$ cat config.mk
export PLATFORM = asap7
export DESIGN_NAME = pcs_tx_ordered_set_sequencer
export DESIGN_NICKNAME = d
export VERILOG_FILES = /design/src/rtl/pcs_pkg.sv /design/src/rtl/pcs_sat_counter.sv /design/src/rtl/pcs_tx_ordered_set_sequencer.sv
export SDC_FILE = /design/constraint.sdc
export NUM_CORES = 1
export LEC_CHECK = 0
export ABC_CLOCK_PERIOD_IN_PS = 180
export BUFFER_PORTS_ARGS = -buffer_cell BUFx4_ASAP7_75t_R
export CAP_MARGIN = 20
export CORE_MARGIN = 2.5
export CORE_UTILIZATION = 25
export CORNER = BC
export CTS_CLUSTER_DIAMETER = 10
export CTS_CLUSTER_SIZE = 14
export DETAILED_ROUTE_END_ITERATION = 16
export GPL_ROUTABILITY_DRIVEN = 0
export GPL_TIMING_DRIVEN = 0
export SYNTH_ARGS = -nofsm -noshare
export SYNTH_HDL_FRONTEND = slang
export SYNTH_HIERARCHICAL = 1
export SYNTH_MINIMUM_KEEP_SIZE = 0
export SYNTH_SLANG_ARGS = --single-unit
$ cat constraint.sdc
# times in ps, capacitances in fF
create_clock -name clk -period 180 [get_ports clk]
set_clock_uncertainty 15 [all_clocks]
set_input_delay 18 -clock clk [delete_from_list [all_inputs] [get_ports clk]]
set_output_delay 18 -clock clk [all_outputs]
set_load 1 [all_outputs]
$ cat src/rtl/pcs_pkg.sv
// Shared PCS transmit definitions: one-hot ordered sets, K-code octets and
// the ordered-set sequencer state encoding.
package pcs_pkg;

  localparam logic [4:0] OS_R = 5'b00001;
  localparam logic [4:0] OS_S = 5'b00010;
  localparam logic [4:0] OS_T = 5'b00100;
  localparam logic [4:0] OS_D = 5'b01000;
  localparam logic [4:0] OS_I = 5'b10000;

  localparam logic [7:0] K28_5 = 8'hBC;
  localparam logic [7:0] K27_7 = 8'hFB;
  localparam logic [7:0] K29_7 = 8'hFD;
  localparam logic [7:0] K23_7 = 8'hF7;

  typedef enum logic [2:0] {
    IDLE_A,
    IDLE_B,
    SOP,
    DATA,
    EOP_T,
    EPD_R1,
    EPD_R2
  } seq_state_t;

  function automatic logic [4:0] o_set_of(input seq_state_t s);
    case (s)
      SOP:            return OS_S;
      DATA:           return OS_D;
      EOP_T:          return OS_T;
      EPD_R1, EPD_R2: return OS_R;
      default:        return OS_I;
    endcase
  endfunction

endpackage

$ cat src/rtl/pcs_sat_counter.sv
// Saturating up-counter with synchronous clear.
module pcs_sat_counter #(
  parameter int unsigned CNT_W = 16
) (
  input  logic             clk,
  input  logic             clear,
  input  logic             inc,
  output logic [CNT_W-1:0] count
);

  always_ff @(posedge clk) begin
    if (clear) begin
      count <= '0;
    end else if (inc && (count != '1)) begin
      count <= count + CNT_W'(1);
    end
  end

endmodule

$ cat src/rtl/pcs_tx_ordered_set_sequencer.sv
// PCS transmit ordered-set sequencer (I/S/D/T/R) feeding the 8b/10b encoder.
// Define PCS_TX_STATS_EN to add saturating packet/drop statistics counters.
module pcs_tx_ordered_set_sequencer
  import pcs_pkg::*;
#(
  parameter int unsigned CNT_W = 16
) (
  input  logic             clk,
  input  logic             mr_main_reset,
  input  logic             TX_EN,
  input  logic [7:0]       TXD,
  output logic [4:0]       tx_o_set,
  output logic [7:0]       tx_txd,
  output logic             tx_pos_odd,
  output logic             transmitting
`ifdef PCS_TX_STATS_EN
  ,
  output logic [CNT_W-1:0] pkt_count,
  output logic [CNT_W-1:0] drop_count
`endif
);

  seq_state_t state;

  // Parity is a free-running toggle; the FSM keeps IDLE_A and SOP on even slots.
  always_ff @(posedge clk) begin
    if (mr_main_reset) begin
      state      <= IDLE_A;
      tx_txd     <= K28_5;
      tx_pos_odd <= 1'b0;
    end else begin
      tx_pos_odd <= ~tx_pos_odd;
      case (state)
        IDLE_A: begin
          state  <= IDLE_B;
          tx_txd <= K28_5;
        end
        IDLE_B: begin
          if (TX_EN) begin
            state  <= SOP;
            tx_txd <= K27_7;
          end else begin
            state  <= IDLE_A;
            tx_txd <= K28_5;
          end
        end
        SOP, DATA: begin
          if (TX_EN) begin
            state  <= DATA;
            tx_txd <= TXD;
          end else begin
            state  <= EOP_T;
            tx_txd <= K29_7;
          end
        end
        EOP_T: begin
          state  <= EPD_R1;
          tx_txd <= K23_7;
        end
        EPD_R1: begin
          // An /R/ on an even slot needs a second /R/ so idles restart even.
          if (tx_pos_odd) begin
            state  <= IDLE_A;
            tx_txd <= K28_5;
          end else begin
            state  <= EPD_R2;
            tx_txd <= K23_7;
          end
        end
        default: begin
          state  <= IDLE_A;
          tx_txd <= K28_5;
        end
      endcase
    end
  end

  assign tx_o_set     = o_set_of(state);
  assign transmitting = (state != IDLE_A) && (state != IDLE_B);

`ifdef PCS_TX_STATS_EN
  logic pkt_inc;
  logic drop_inc;

  assign pkt_inc  = TX_EN && (state == IDLE_B);
  assign drop_inc = TX_EN && ((state == IDLE_A) || (state == EOP_T) ||
                              (state == EPD_R1) || (state == EPD_R2));

  pcs_sat_counter #(.CNT_W(CNT_W)) u_pkt_cnt (
    .clk   (clk),
    .clear (mr_main_reset),
    .inc   (pkt_inc),
    .count (pkt_count)
  );

  pcs_sat_counter #(.CNT_W(CNT_W)) u_drop_cnt (
    .clk   (clk),
    .clear (mr_main_reset),
    .inc   (drop_inc),
    .count (drop_count)
  );
`else
  if (CNT_W == 0) begin : g_no_stats
  end
`endif

endmodule

### Yosys cells after proc, flatten, opt, wreduce, memory -nomap -nowiden

Cells that the tools add are included.

* flip-flop bits (word level): 12
* input bits: 11
* output and inout port bits: 15
* logic and storage cells: 25

* bitwise operators: 1
* multiplexer cells: 9
* reductions and logical operators: 5
* eq/ne operators: 7

Operator list (number)
* one-hot mux 8 bit (4 select lines): 1
* one-hot mux 5 bit (4 select lines): 1
* one-hot mux 3 bit (5 select lines): 1
* 2-to-1 mux 7 bit: 2
* equality test 3 bit, second input constant: 3
* 2-to-1 mux 8 bit: 1
* equality test 3 x 2 -> 1 bit, second input constant: 2
* 2-to-1 mux 3 bit: 2
* OR reduction 2 bit: 2
* equality test 3 x 1 -> 1 bit, second input constant: 1
* logical NOT 3 bit: 1
* != test 3 x 1 -> 1 bit, second input constant: 1
* nonzero test 3 bit: 1
* 2-to-1 mux 2 bit: 1
* logical AND 1 bit: 1
* NOT 1 bit: 1

### Logic depth before layout (Yosys ltp)

Gate-level depths: netlist of run 1.

* word-level depth: 3
* gate-level depth with buffers: 4
* depth with buffers taken out: 3

### Least setup slack after synthesis of run 1

Ideal clock, no wire load.

* kind: register -> register
* start: register state[2]
* end: register tx_txd[0]
* cell stages (with the launch flop): 4
* period minus slack after synthesis: 150.0 ps
* required time: 149.9 ps
* path slack: 30.0 ps
* data arrival time: 119.9 ps
* setup time: 15.1 ps
* path buffers: 1
* cell sequence: DFFHQNx1 > BUFx6f > AND4x2 > OA31x2

* longest elaborated chain between the ends: 3
* elaborated cells on any way between the ends: 7
* those cells by class: eq/ne: 5; mux: 1; reduce/logical: 1

RTL lines
* start: declaration: RTL line pcs_tx_ordered_set_sequencer.sv:23 `seq_state_t state;`
* start signal: assignment: RTL line pcs_tx_ordered_set_sequencer.sv:28 `state <= IDLE_A;`
* start signal: assignment: RTL line pcs_tx_ordered_set_sequencer.sv:35 `state <= IDLE_B;`
* start signal: assignment: RTL line pcs_tx_ordered_set_sequencer.sv:40 `state <= SOP;`
* equality test 3 x 2 -> 1 bit: RTL line pcs_tx_ordered_set_sequencer.sv:33 `case (state)`
* OR reduction 2 bit: RTL line pcs_tx_ordered_set_sequencer.sv:33
* one-hot mux 8 bit (4 select lines) *: RTL line pcs_tx_ordered_set_sequencer.sv:33
* end signal: assignment: RTL line pcs_tx_ordered_set_sequencer.sv:36 `tx_txd <= K28_5;`
* end signal: assignment: RTL line pcs_tx_ordered_set_sequencer.sv:41 `tx_txd <= K27_7;`
* end signal: assignment: RTL line pcs_tx_ordered_set_sequencer.sv:44 `tx_txd <= K28_5;`
* end: declaration: RTL line pcs_tx_ordered_set_sequencer.sv:13 `output logic [7:0] tx_txd,`

Mark *: on every way between the ends. The rest lies on a longest branch, timed or not.
A chain may end at the register's enable or synchronous reset.

### Worst setup path in the final report of run 1

* start: register state[1]
* end: output tx_o_set[0]

* longest elaborated chain between the ends: 3
* elaborated cells on any way between the ends: 7
* those cells by class: eq/ne: 5; mux: 1; reduce/logical: 1

RTL lines
* equality test 3 bit: RTL line pcs_pkg.sv:27 `case (s)`
* OR reduction 2 bit: RTL line pcs_pkg.sv:27
* one-hot mux 5 bit (4 select lines) *: RTL line pcs_pkg.sv:27
* end: declaration: RTL line pcs_tx_ordered_set_sequencer.sv:12 `output logic [4:0] tx_o_set,`

Marks and branches as above.

==> key figures, run 1 <==
Drt
  – Remaining DRCs: 0
  – Pre-antenna DRT Iters: 2
  – Antenna viol nets, final: 0
  – Via-per-instance ratio: approximately 4.6
  – Total length of routed wires: 210 µm
  – Via Count: roughly 700
  – Drt wl/cell: between 1 and 1.5 µm
  – DR iter-0 viols: 11

STA
  – Max-slew violation count: 0
  – Peak clock frequency supported by timing: 5.64 GHz
  – Post-route minimum period: 177 ps
  – Final setup fails: 0
  – Final cycle utilization of the critical path: 0.986
  – Number of hold violations in the final report: 0
  – RSZ-0062 raised after global routing: yes
  – Worst-case setup margin in the final layout: 2.59 ps
  – Final sum of negative setup slack: 0 ps
  – Actual transition at the worst max-transition pin: 44.7 ps
  – Slew margin rel.: 0.860

Worst setup path
  – Number of cells on the worst reg-to-reg path: 6
  – Biggest fanout along the worst timing path: 4
  – Type of the setup path with the least slack: reg2out
  – Capturing element of the worst setup path: tx_o_set[0]
  – Critical-path cell with the highest stage delay: DFFHQNx1_ASAP7_75t_R
  – Critical path capture point type: output pin
  – Sum of buffers and inverters on the critical path: 2
  – Series of cell instances along the critical path: BUFx6f > XOR2x2 > AND2x4 > BUFx6f
  – Cell family contributing the most delay on the critical path: flip-flops
  – Critical path's most frequent cell: BUFx6f_ASAP7_75t_R
  – Nature of the critical path startpoint: register
  – Critical register-to-register path startpoint: state[1]
  – Required time at the worst-slack endpoint: 147 ps
  – Crit path arrival time: between 100 and 150 ps
  – Worst setup path startpoint: state[1]
  – Slack of the worst reg-to-reg path: ~15 ps
  – Slowest Stage Delay on Critical Path: 47 ps
  – FF-to-FF End: tx_txd[0]
  – Worst path depth: 4

Yosys
  – Sequential area share after synthesis: 0.399
  – Share of Yosys cell area claimed by the top area cell type: 0.399
  – Gate Count Post-Synth: 67
  – Fraction of synthesis flops using an asynchronous set or reset pin: 0
  – Count of different cell masters after synthesis: 22
  – Predominant post-synthesis flop cell: DFFHQNx1_ASAP7_75t_R
  – Synthesized Nets: 78
  – Register bit total from synthesis: 12
  – Synth area leaders: DFFHQNx1_ASAP7_75t_R, OA31x2_ASAP7_75t_R, INVx1_ASAP7_75t_R, OA211x2_ASAP7_75t_R, BUFx6f_ASAP7_75t_R
  – Top cells by instance count after synthesis: INVx1_ASAP7_75t_R, DFFHQNx1_ASAP7_75t_R, OA211x2_ASAP7_75t_R, OR4x1_ASAP7_75t_R
  – Cell type with the largest total area after synthesis: DFFHQNx1_ASAP7_75t_R
  – Most repeated cell in the gate-level netlist after synthesis: INVx1_ASAP7_75t_R
  – Total number of yosys warnings: 32
  – Mean Syn Cell Area: 0.131 µm²
  – Area of the mapped netlist: 8.76 µm²

Power and ir drop
  – Fraction of power consumed by sequential logic: 0.445
  – Proportion of power drawn by the clock network: 0.284
  – Pwr per Cell Area: 17100 nW/µm²
  – Worst-case vdd ir drop: between 0.007 and 0.008 V
  – Net Switching: ~0.062 mW
  – Power share of the combinational group: 0.272
  – Standby leakage power: 10.8 nW
  – Sw frac: 0.254
  – Internal power consumption: 0.182 mW

Floorplan
  – # IOs: 26
  – Width of the chip: roughly 11 µm
  – Die height: 10.9 µm
  – Starting density of the core: 0.265
  – Placeable core region: 33.1 µm²
  – Area of the die: ~120 µm²
  – Number of placement rows: 21

CTS
  – H-tree Lvls: 1
  – Maximum buffer depth of the clock tree: 2
  – Latest clock arrival within the worst-skew pair: around 30 ps
  – CTS buffer count: 3
  – TritonCTS clock tree: built
  – Root Driver: BUFx2_ASAP7_75t_R
  – Clock edge transition at the registers on the reported setup and hold paths: 17 ps
  – Clock Sinks: 12

Global routing
  – First-pass GRT wire length: 309 µm
  – Total congestion overflow: 0
  – GRT Total Usage: 0.0214
  – Number of global-route vias before repair: approximately 660
  – Maximum number of pins on one net before global-route repair: 11

Final layout
  – NumNets Final: 120
  – Antenna diode count: 0
  – Layout cell share with drive strength beyond 1: 0.630
  – Layout overhead on the synthesized area: 62.9%

Status
  – Outcome: complete, no violations

Placement
  – Half-perimeter wire length of the detailed placement result: 174 µm
  – Number of port buffers: 24
  – Worst slack at placement: 25.6 ps

Job
  – Max-cap violations: 0

Hold path
  – Worst Min Path Start: TXD[1]
  – Hold Crit Class: in2reg
[sequential cells by signal (all words and copies together) (netlist names)]
signal / count
state: 3
tx_pos_odd: 1
tx_txd: 8
[cell families after synthesis]
kind of cell	synth area share
compound gates	0.198
simple gates	0.233
xor+xnor	0.0183
buf+inv	0.151
flops	0.399
[through the flow]
stage               instances  total power [mW]   util  hold slack [ps]  area [µm²]
floorplan                  67             0.147      -             11.6        8.76
global placement          133             0.167  0.376             13.6        12.4
detailed placement        133             0.167  0.376             14.1        12.4
CTS                       145             0.240  0.408             2.72        13.5
global route              150             0.252  0.432             2.33        14.3
finish                    150             0.244  0.432             3.40        14.3
[what timing repair did]
item | CTS | global route
hold buffers | 5 | 0
pin swaps | 1 | 4
gates resized for setup | 2 | 6
hold endpoints to repair | 8 | 0
setup buffers | 3 | 5
setup endpoints to repair | 2 | 5
gates cloned | 0 | 0
[area by class of cell]
type,instances,area (µm²)
fillers,169,18.8
multi-input cells,35,4.05
repair buffers,37,3.82
flip-flops and latches,12,3.51
well taps,42,1.22
inverters,15,0.685
plain buffers,5,0.642
clock buffers,4,0.335
[layout by cell type (no fill, tap or decap)]
cell / instances
OA31x2_ASAP7_75t_R: 3
INVx1_ASAP7_75t_R: 13
OR4x1_ASAP7_75t_R: 4
AND2x4_ASAP7_75t_R: 1
INVx2_ASAP7_75t_R: 2
AND4x2_ASAP7_75t_R: 3
OR3x1_ASAP7_75t_R: 1
DFFHQNx1_ASAP7_75t_R: 11
NAND2x1_ASAP7_75t_R: 2
AOI21x1_ASAP7_75t_R: 1
NAND2x2_ASAP7_75t_R: 2
AND3x1_ASAP7_75t_R: 3
BUFx4f_ASAP7_75t_R: 4
DFFHQNx2_ASAP7_75t_R: 1
BUFx12f_ASAP7_75t_R: 1
AO21x1_ASAP7_75t_R: 2
BUFx6f_ASAP7_75t_R: 5
OA211x2_ASAP7_75t_R: 4
OAI21x1_ASAP7_75t_R: 1
XOR2x2_ASAP7_75t_R: 1
BUFx3_ASAP7_75t_R: 7
OA21x2_ASAP7_75t_R: 2
NOR2x1_ASAP7_75t_R: 2
BUFx2_ASAP7_75t_R: 8
OR2x2_ASAP7_75t_R: 2
AND2x2_ASAP7_75t_R: 1
BUFx4_ASAP7_75t_R: 21
[worst reg2reg max path, stage by stage, from the launching register on]
cell and delay (ps):
DFFHQNx1_ASAP7_75t_R 46, BUFx6f_ASAP7_75t_R 19, BUFx12f_ASAP7_75t_R 14, NAND2x2_ASAP7_75t_R 10, BUFx3_ASAP7_75t_R 13, OA211x2_ASAP7_75t_R 20
OA31x2_ASAP7_75t_R 21
[power groups by stage]
stage                     Clock [mW]  Sequential (mW)  Combinational [mW]
final                         0.0693            0.109              0.0663
after global routing          0.0739            0.109              0.0691
after CTS                     0.0711            0.109              0.0604
after detailed placement           0            0.113              0.0549
after global placement             0            0.112              0.0545
after floorplan                    0            0.112              0.0348
[worst min path at each step]
stage	slack, ps	cells after the start	to
finish	3	3	tx_txd[1]
global route	2	3	tx_txd[1]
CTS	3	3	tx_txd[1]
detailed placement	14	2	state[1]
global placement	14	2	state[1]
floorplan	12	1	tx_txd[4]
[per-layer routing]
metal | up-vias | global-route usage | routed length [µm]
M1 | 300 | - | -
M7 | - | 0 | 0
M5 | 0 | 0.0165 | 24
M2 | 329 | 0.0344 | 68
M4 | 19 | 0.0175 | 24
M3 | 49 | 0.0387 | 93
M6 | 0 | 0 | 0
No activity file was read; power rests on OpenSTA's default activity.
==> run 2: changes to the inputs <==
Settings changed: ABC_CLOCK_PERIOD_IN_PS 180 to 140.
Clock period 180 ps to 140 ps, I/O delays scaled along.
==> run 2 against run 1 <==
  * The flow now finishes with violations (setup timing)
  * Final cell count is 1.3% higher
  * Clock-buffer cell count stayed put
  * Critical path depth stayed put
  * Non-clock buffer count is 2 higher
  * Global-route usage is 0.18 points higher
  * Total power is 28% higher
  * Clock power is 16% higher
  * Register-to-register slack worse by 39 ps
  * Via count is 2.9% higher
  * Sequential power is 28% higher
  * Setup slack worse by 33 ps
  * First-iteration DRC count is 18% lower
==> key figures, run 2 (synthesized netlist as in run 1, its figures left out) <==
Status
  – Outcome: complete, but fails checks
  – Failing checks: setup timing

Floorplan
  – # IOs: 26 (unchanged)
  – Area of the die: 119 µm² (unchanged)
  – Die height: 10.9 µm (unchanged)
  – Placeable core region: 33.1 µm² (unchanged)
  – Number of placement rows: 21 (unchanged)
  – Width of the chip: 10.9 µm (unchanged)
  – Starting density of the core: 0.265 (unchanged)

Drt
  – Drt wl/cell: 1.44 µm (+2.9%)
  – Via-per-instance ratio: 4.72 (+1.5%)
  – Total length of routed wires: 219 µm (+4.3%)
  – Pre-antenna DRT Iters: 2 (unchanged)
  – Via Count: 717 (+2.9%)
  – Remaining DRCs: 0 (unchanged)
  – Antenna viol nets, final: 0 (unchanged)
  – DR iter-0 viols: 9 (-2)

Worst setup path
  – Critical path capture point type: output pin
  – Nature of the critical path startpoint: register
  – Number of cells on the worst reg-to-reg path: 6 (unchanged)
  – Type of the setup path with the least slack: reg2out
  – Required time at the worst-slack endpoint: 111 ps (-36 ps)
  – Slack of the worst reg-to-reg path: -24 ps (-39 ps)
  – Crit path arrival time: 141 ps (-3 ps)
  – Biggest fanout along the worst timing path: 3 (-1)

CTS
  – TritonCTS clock tree: built
  – Maximum buffer depth of the clock tree: 2 (unchanged)
  – CTS buffer count: 3 (unchanged)
  – Clock edge transition at the registers on the reported setup and hold paths: 15 ps (about the same)
  – Clock Sinks: 12 (unchanged)
  – Root Driver: BUFx2_ASAP7_75t_R
  – H-tree Lvls: 1 (unchanged)
  – Latest clock arrival within the worst-skew pair: 30 ps (about the same)

Hold path
  – Hold Crit Class: in2reg
  – Number of cells traversed by the worst hold path: 3 (unchanged)

STA
  – Worst-case setup margin in the final layout: -30.4 ps (-33.0 ps)
  – Slew margin rel.: 0.863 (+0.00261)
  – Final setup fails: 10 (+10)
  – Actual transition at the worst max-transition pin: 43.8 ps (-0.834 ps)
  – Peak clock frequency supported by timing: 5.87 GHz
  – Hold Slack: 2.45 ps (-0.945 ps)
  – Final cycle utilization of the critical path: 1.22
  – Max-slew violation count: 0 (unchanged)
  – Post-route minimum period: between 150 and 200 ps
  – Number of hold violations in the final report: 0 (unchanged)
  – RSZ-0062 raised after global routing: yes

Power and ir drop
  – Power share of the combinational group: 0.298 (+0.026)
  – Sw frac: 0.261 (+0.00707)
  – Internal power consumption: 0.232 mW (+27%)
  – Worst-case vdd ir drop: 0.0125 V (+62%)
  – Net Switching: 0.0817 mW (+32%)
  – Pwr per Cell Area: 21000 nW/µm² (+23%)
  – Standby leakage power: 12.0 nW (+11%)
  – Fraction of power consumed by sequential logic: 0.446 (about the same)
  – Proportion of power drawn by the clock network: 0.256 (-0.028)

Final layout
  – Antenna diode count: 0 (unchanged)
  – Register with the most flip-flops: tx_txd
  – Flip-flop count of the largest register, all copies and words added: 8 (unchanged)
  – Final Util: 0.451 (+0.0190)
  – Layout cell share with drive strength beyond 1: 0.655 (+0.0249)
  – Most common cell after layout, fill and taps aside: BUFx4_ASAP7_75t_R
  – Largest registers: tx_txd (8), state (3), tx_pos_odd (1)
  – NumNets Final: 122 (+1.7%)
  – Commonest cells after routing, fill and taps aside: BUFx4_ASAP7_75t_R, INVx1_ASAP7_75t_R, BUFx6f_ASAP7_75t_R, DFFHQNx1_ASAP7_75t_R, BUFx2_ASAP7_75t_R
  – Layout overhead on the synthesized area: 70.0%
  – Cell Count, Final, Fillers Out: 152 (+1.3%)

Placement
  – Half-perimeter wire length of the detailed placement result: 177 µm (+1.8%)
  – Cells after DPL: 133 (unchanged)
  – Number of port buffers: 24 (unchanged)

Global routing
  – GRT Total Usage: 0.0232 (+0.00177)
  – Number of global-route vias before repair: 736 (+12%)
  – Maximum number of pins on one net before global-route repair: 10 (-1)
  – Total congestion overflow: 0 (unchanged)
  – First-pass GRT wire length: 342 µm (+11%)

Job
  – Max-cap violations: 0 (unchanged)
==> run 2: path summary, 6_finish.rpt <==
check                   from     endpoint
setup reg to reg    state[1]    tx_txd[1]
setup / recovery    state[1]  tx_o_set[0]
hold reg to reg   tx_pos_odd   tx_pos_odd
hold / removal        TXD[2]    tx_txd[2]
==> run 2: metrics by stage <==
| step | setup WS (ps) | TNS [ps] | area [µm²] | power (mW) |
|---|---|---|---|---|
| after CTS | -30.3 | -254 | 14.7 | 0.312 |
| after floorplan | -5.69 | -17.1 | 8.78 | 0.189 |
| after detailed placement | -9.79 | -46.2 | 12.5 | 0.215 |
| final | -30.4 | -245 | 14.9 | 0.313 |
| after global routing | -35.0 | -299 | 14.9 | 0.322 |
| after global placement | -9.11 | -43.5 | 12.5 | 0.215 |
==> run 2: timing repair <==
action	in CTS	in global routing
hold buffers	6	0
hold endpoints to repair	10	0
pin swaps	6	12
gates resized for setup	13	8
setup endpoints to repair	9	14
setup buffers	9	1
==> run 2: area by class of cell <==
class                   count  area, µm²
multi-input cells          35       4.17
plain buffers               4      0.554
clock buffers               4      0.292
flip-flops and latches     12       3.51
well taps                  42       1.22
inverters                  15      0.714
fillers                   182       18.2
repair buffers             40       4.43
==> run 2: layer usage <==
layer | GRT usage | vias to the layer above | wire length, µm
M7 | 0 | - | 0
M6 | 0 | 0 | 0
M5 | 0.0158 | 0 | 23
M4 | 0.0155 | 15 | 18
M3 | 0.0417 | 39 | 96
M2 | 0.0421 | 359 | 80
M1 | - | 304 | -
==> run 2: power groups by stage <==
stage,Sequential (mW),Combinational (mW),Clock [mW]
5_1_grt,0.140,0.0977,0.0849
6_report,0.140,0.0933,0.0803
3_3_place_gp,0.145,0.0700,0
4_1_cts,0.140,0.0906,0.0817
2_1_floorplan,0.145,0.0447,0
3_5_place_dp,0.145,0.0706,0
==> run 2: critical path, stage by stage, from the launching register on <==
cell,delay [ps]
DFFHQNx1_ASAP7_75t_R,44
BUFx6f_ASAP7_75t_R,18
XOR2x2_ASAP7_75t_R,24
AND2x4_ASAP7_75t_R,14
BUFx6f_ASAP7_75t_R,11
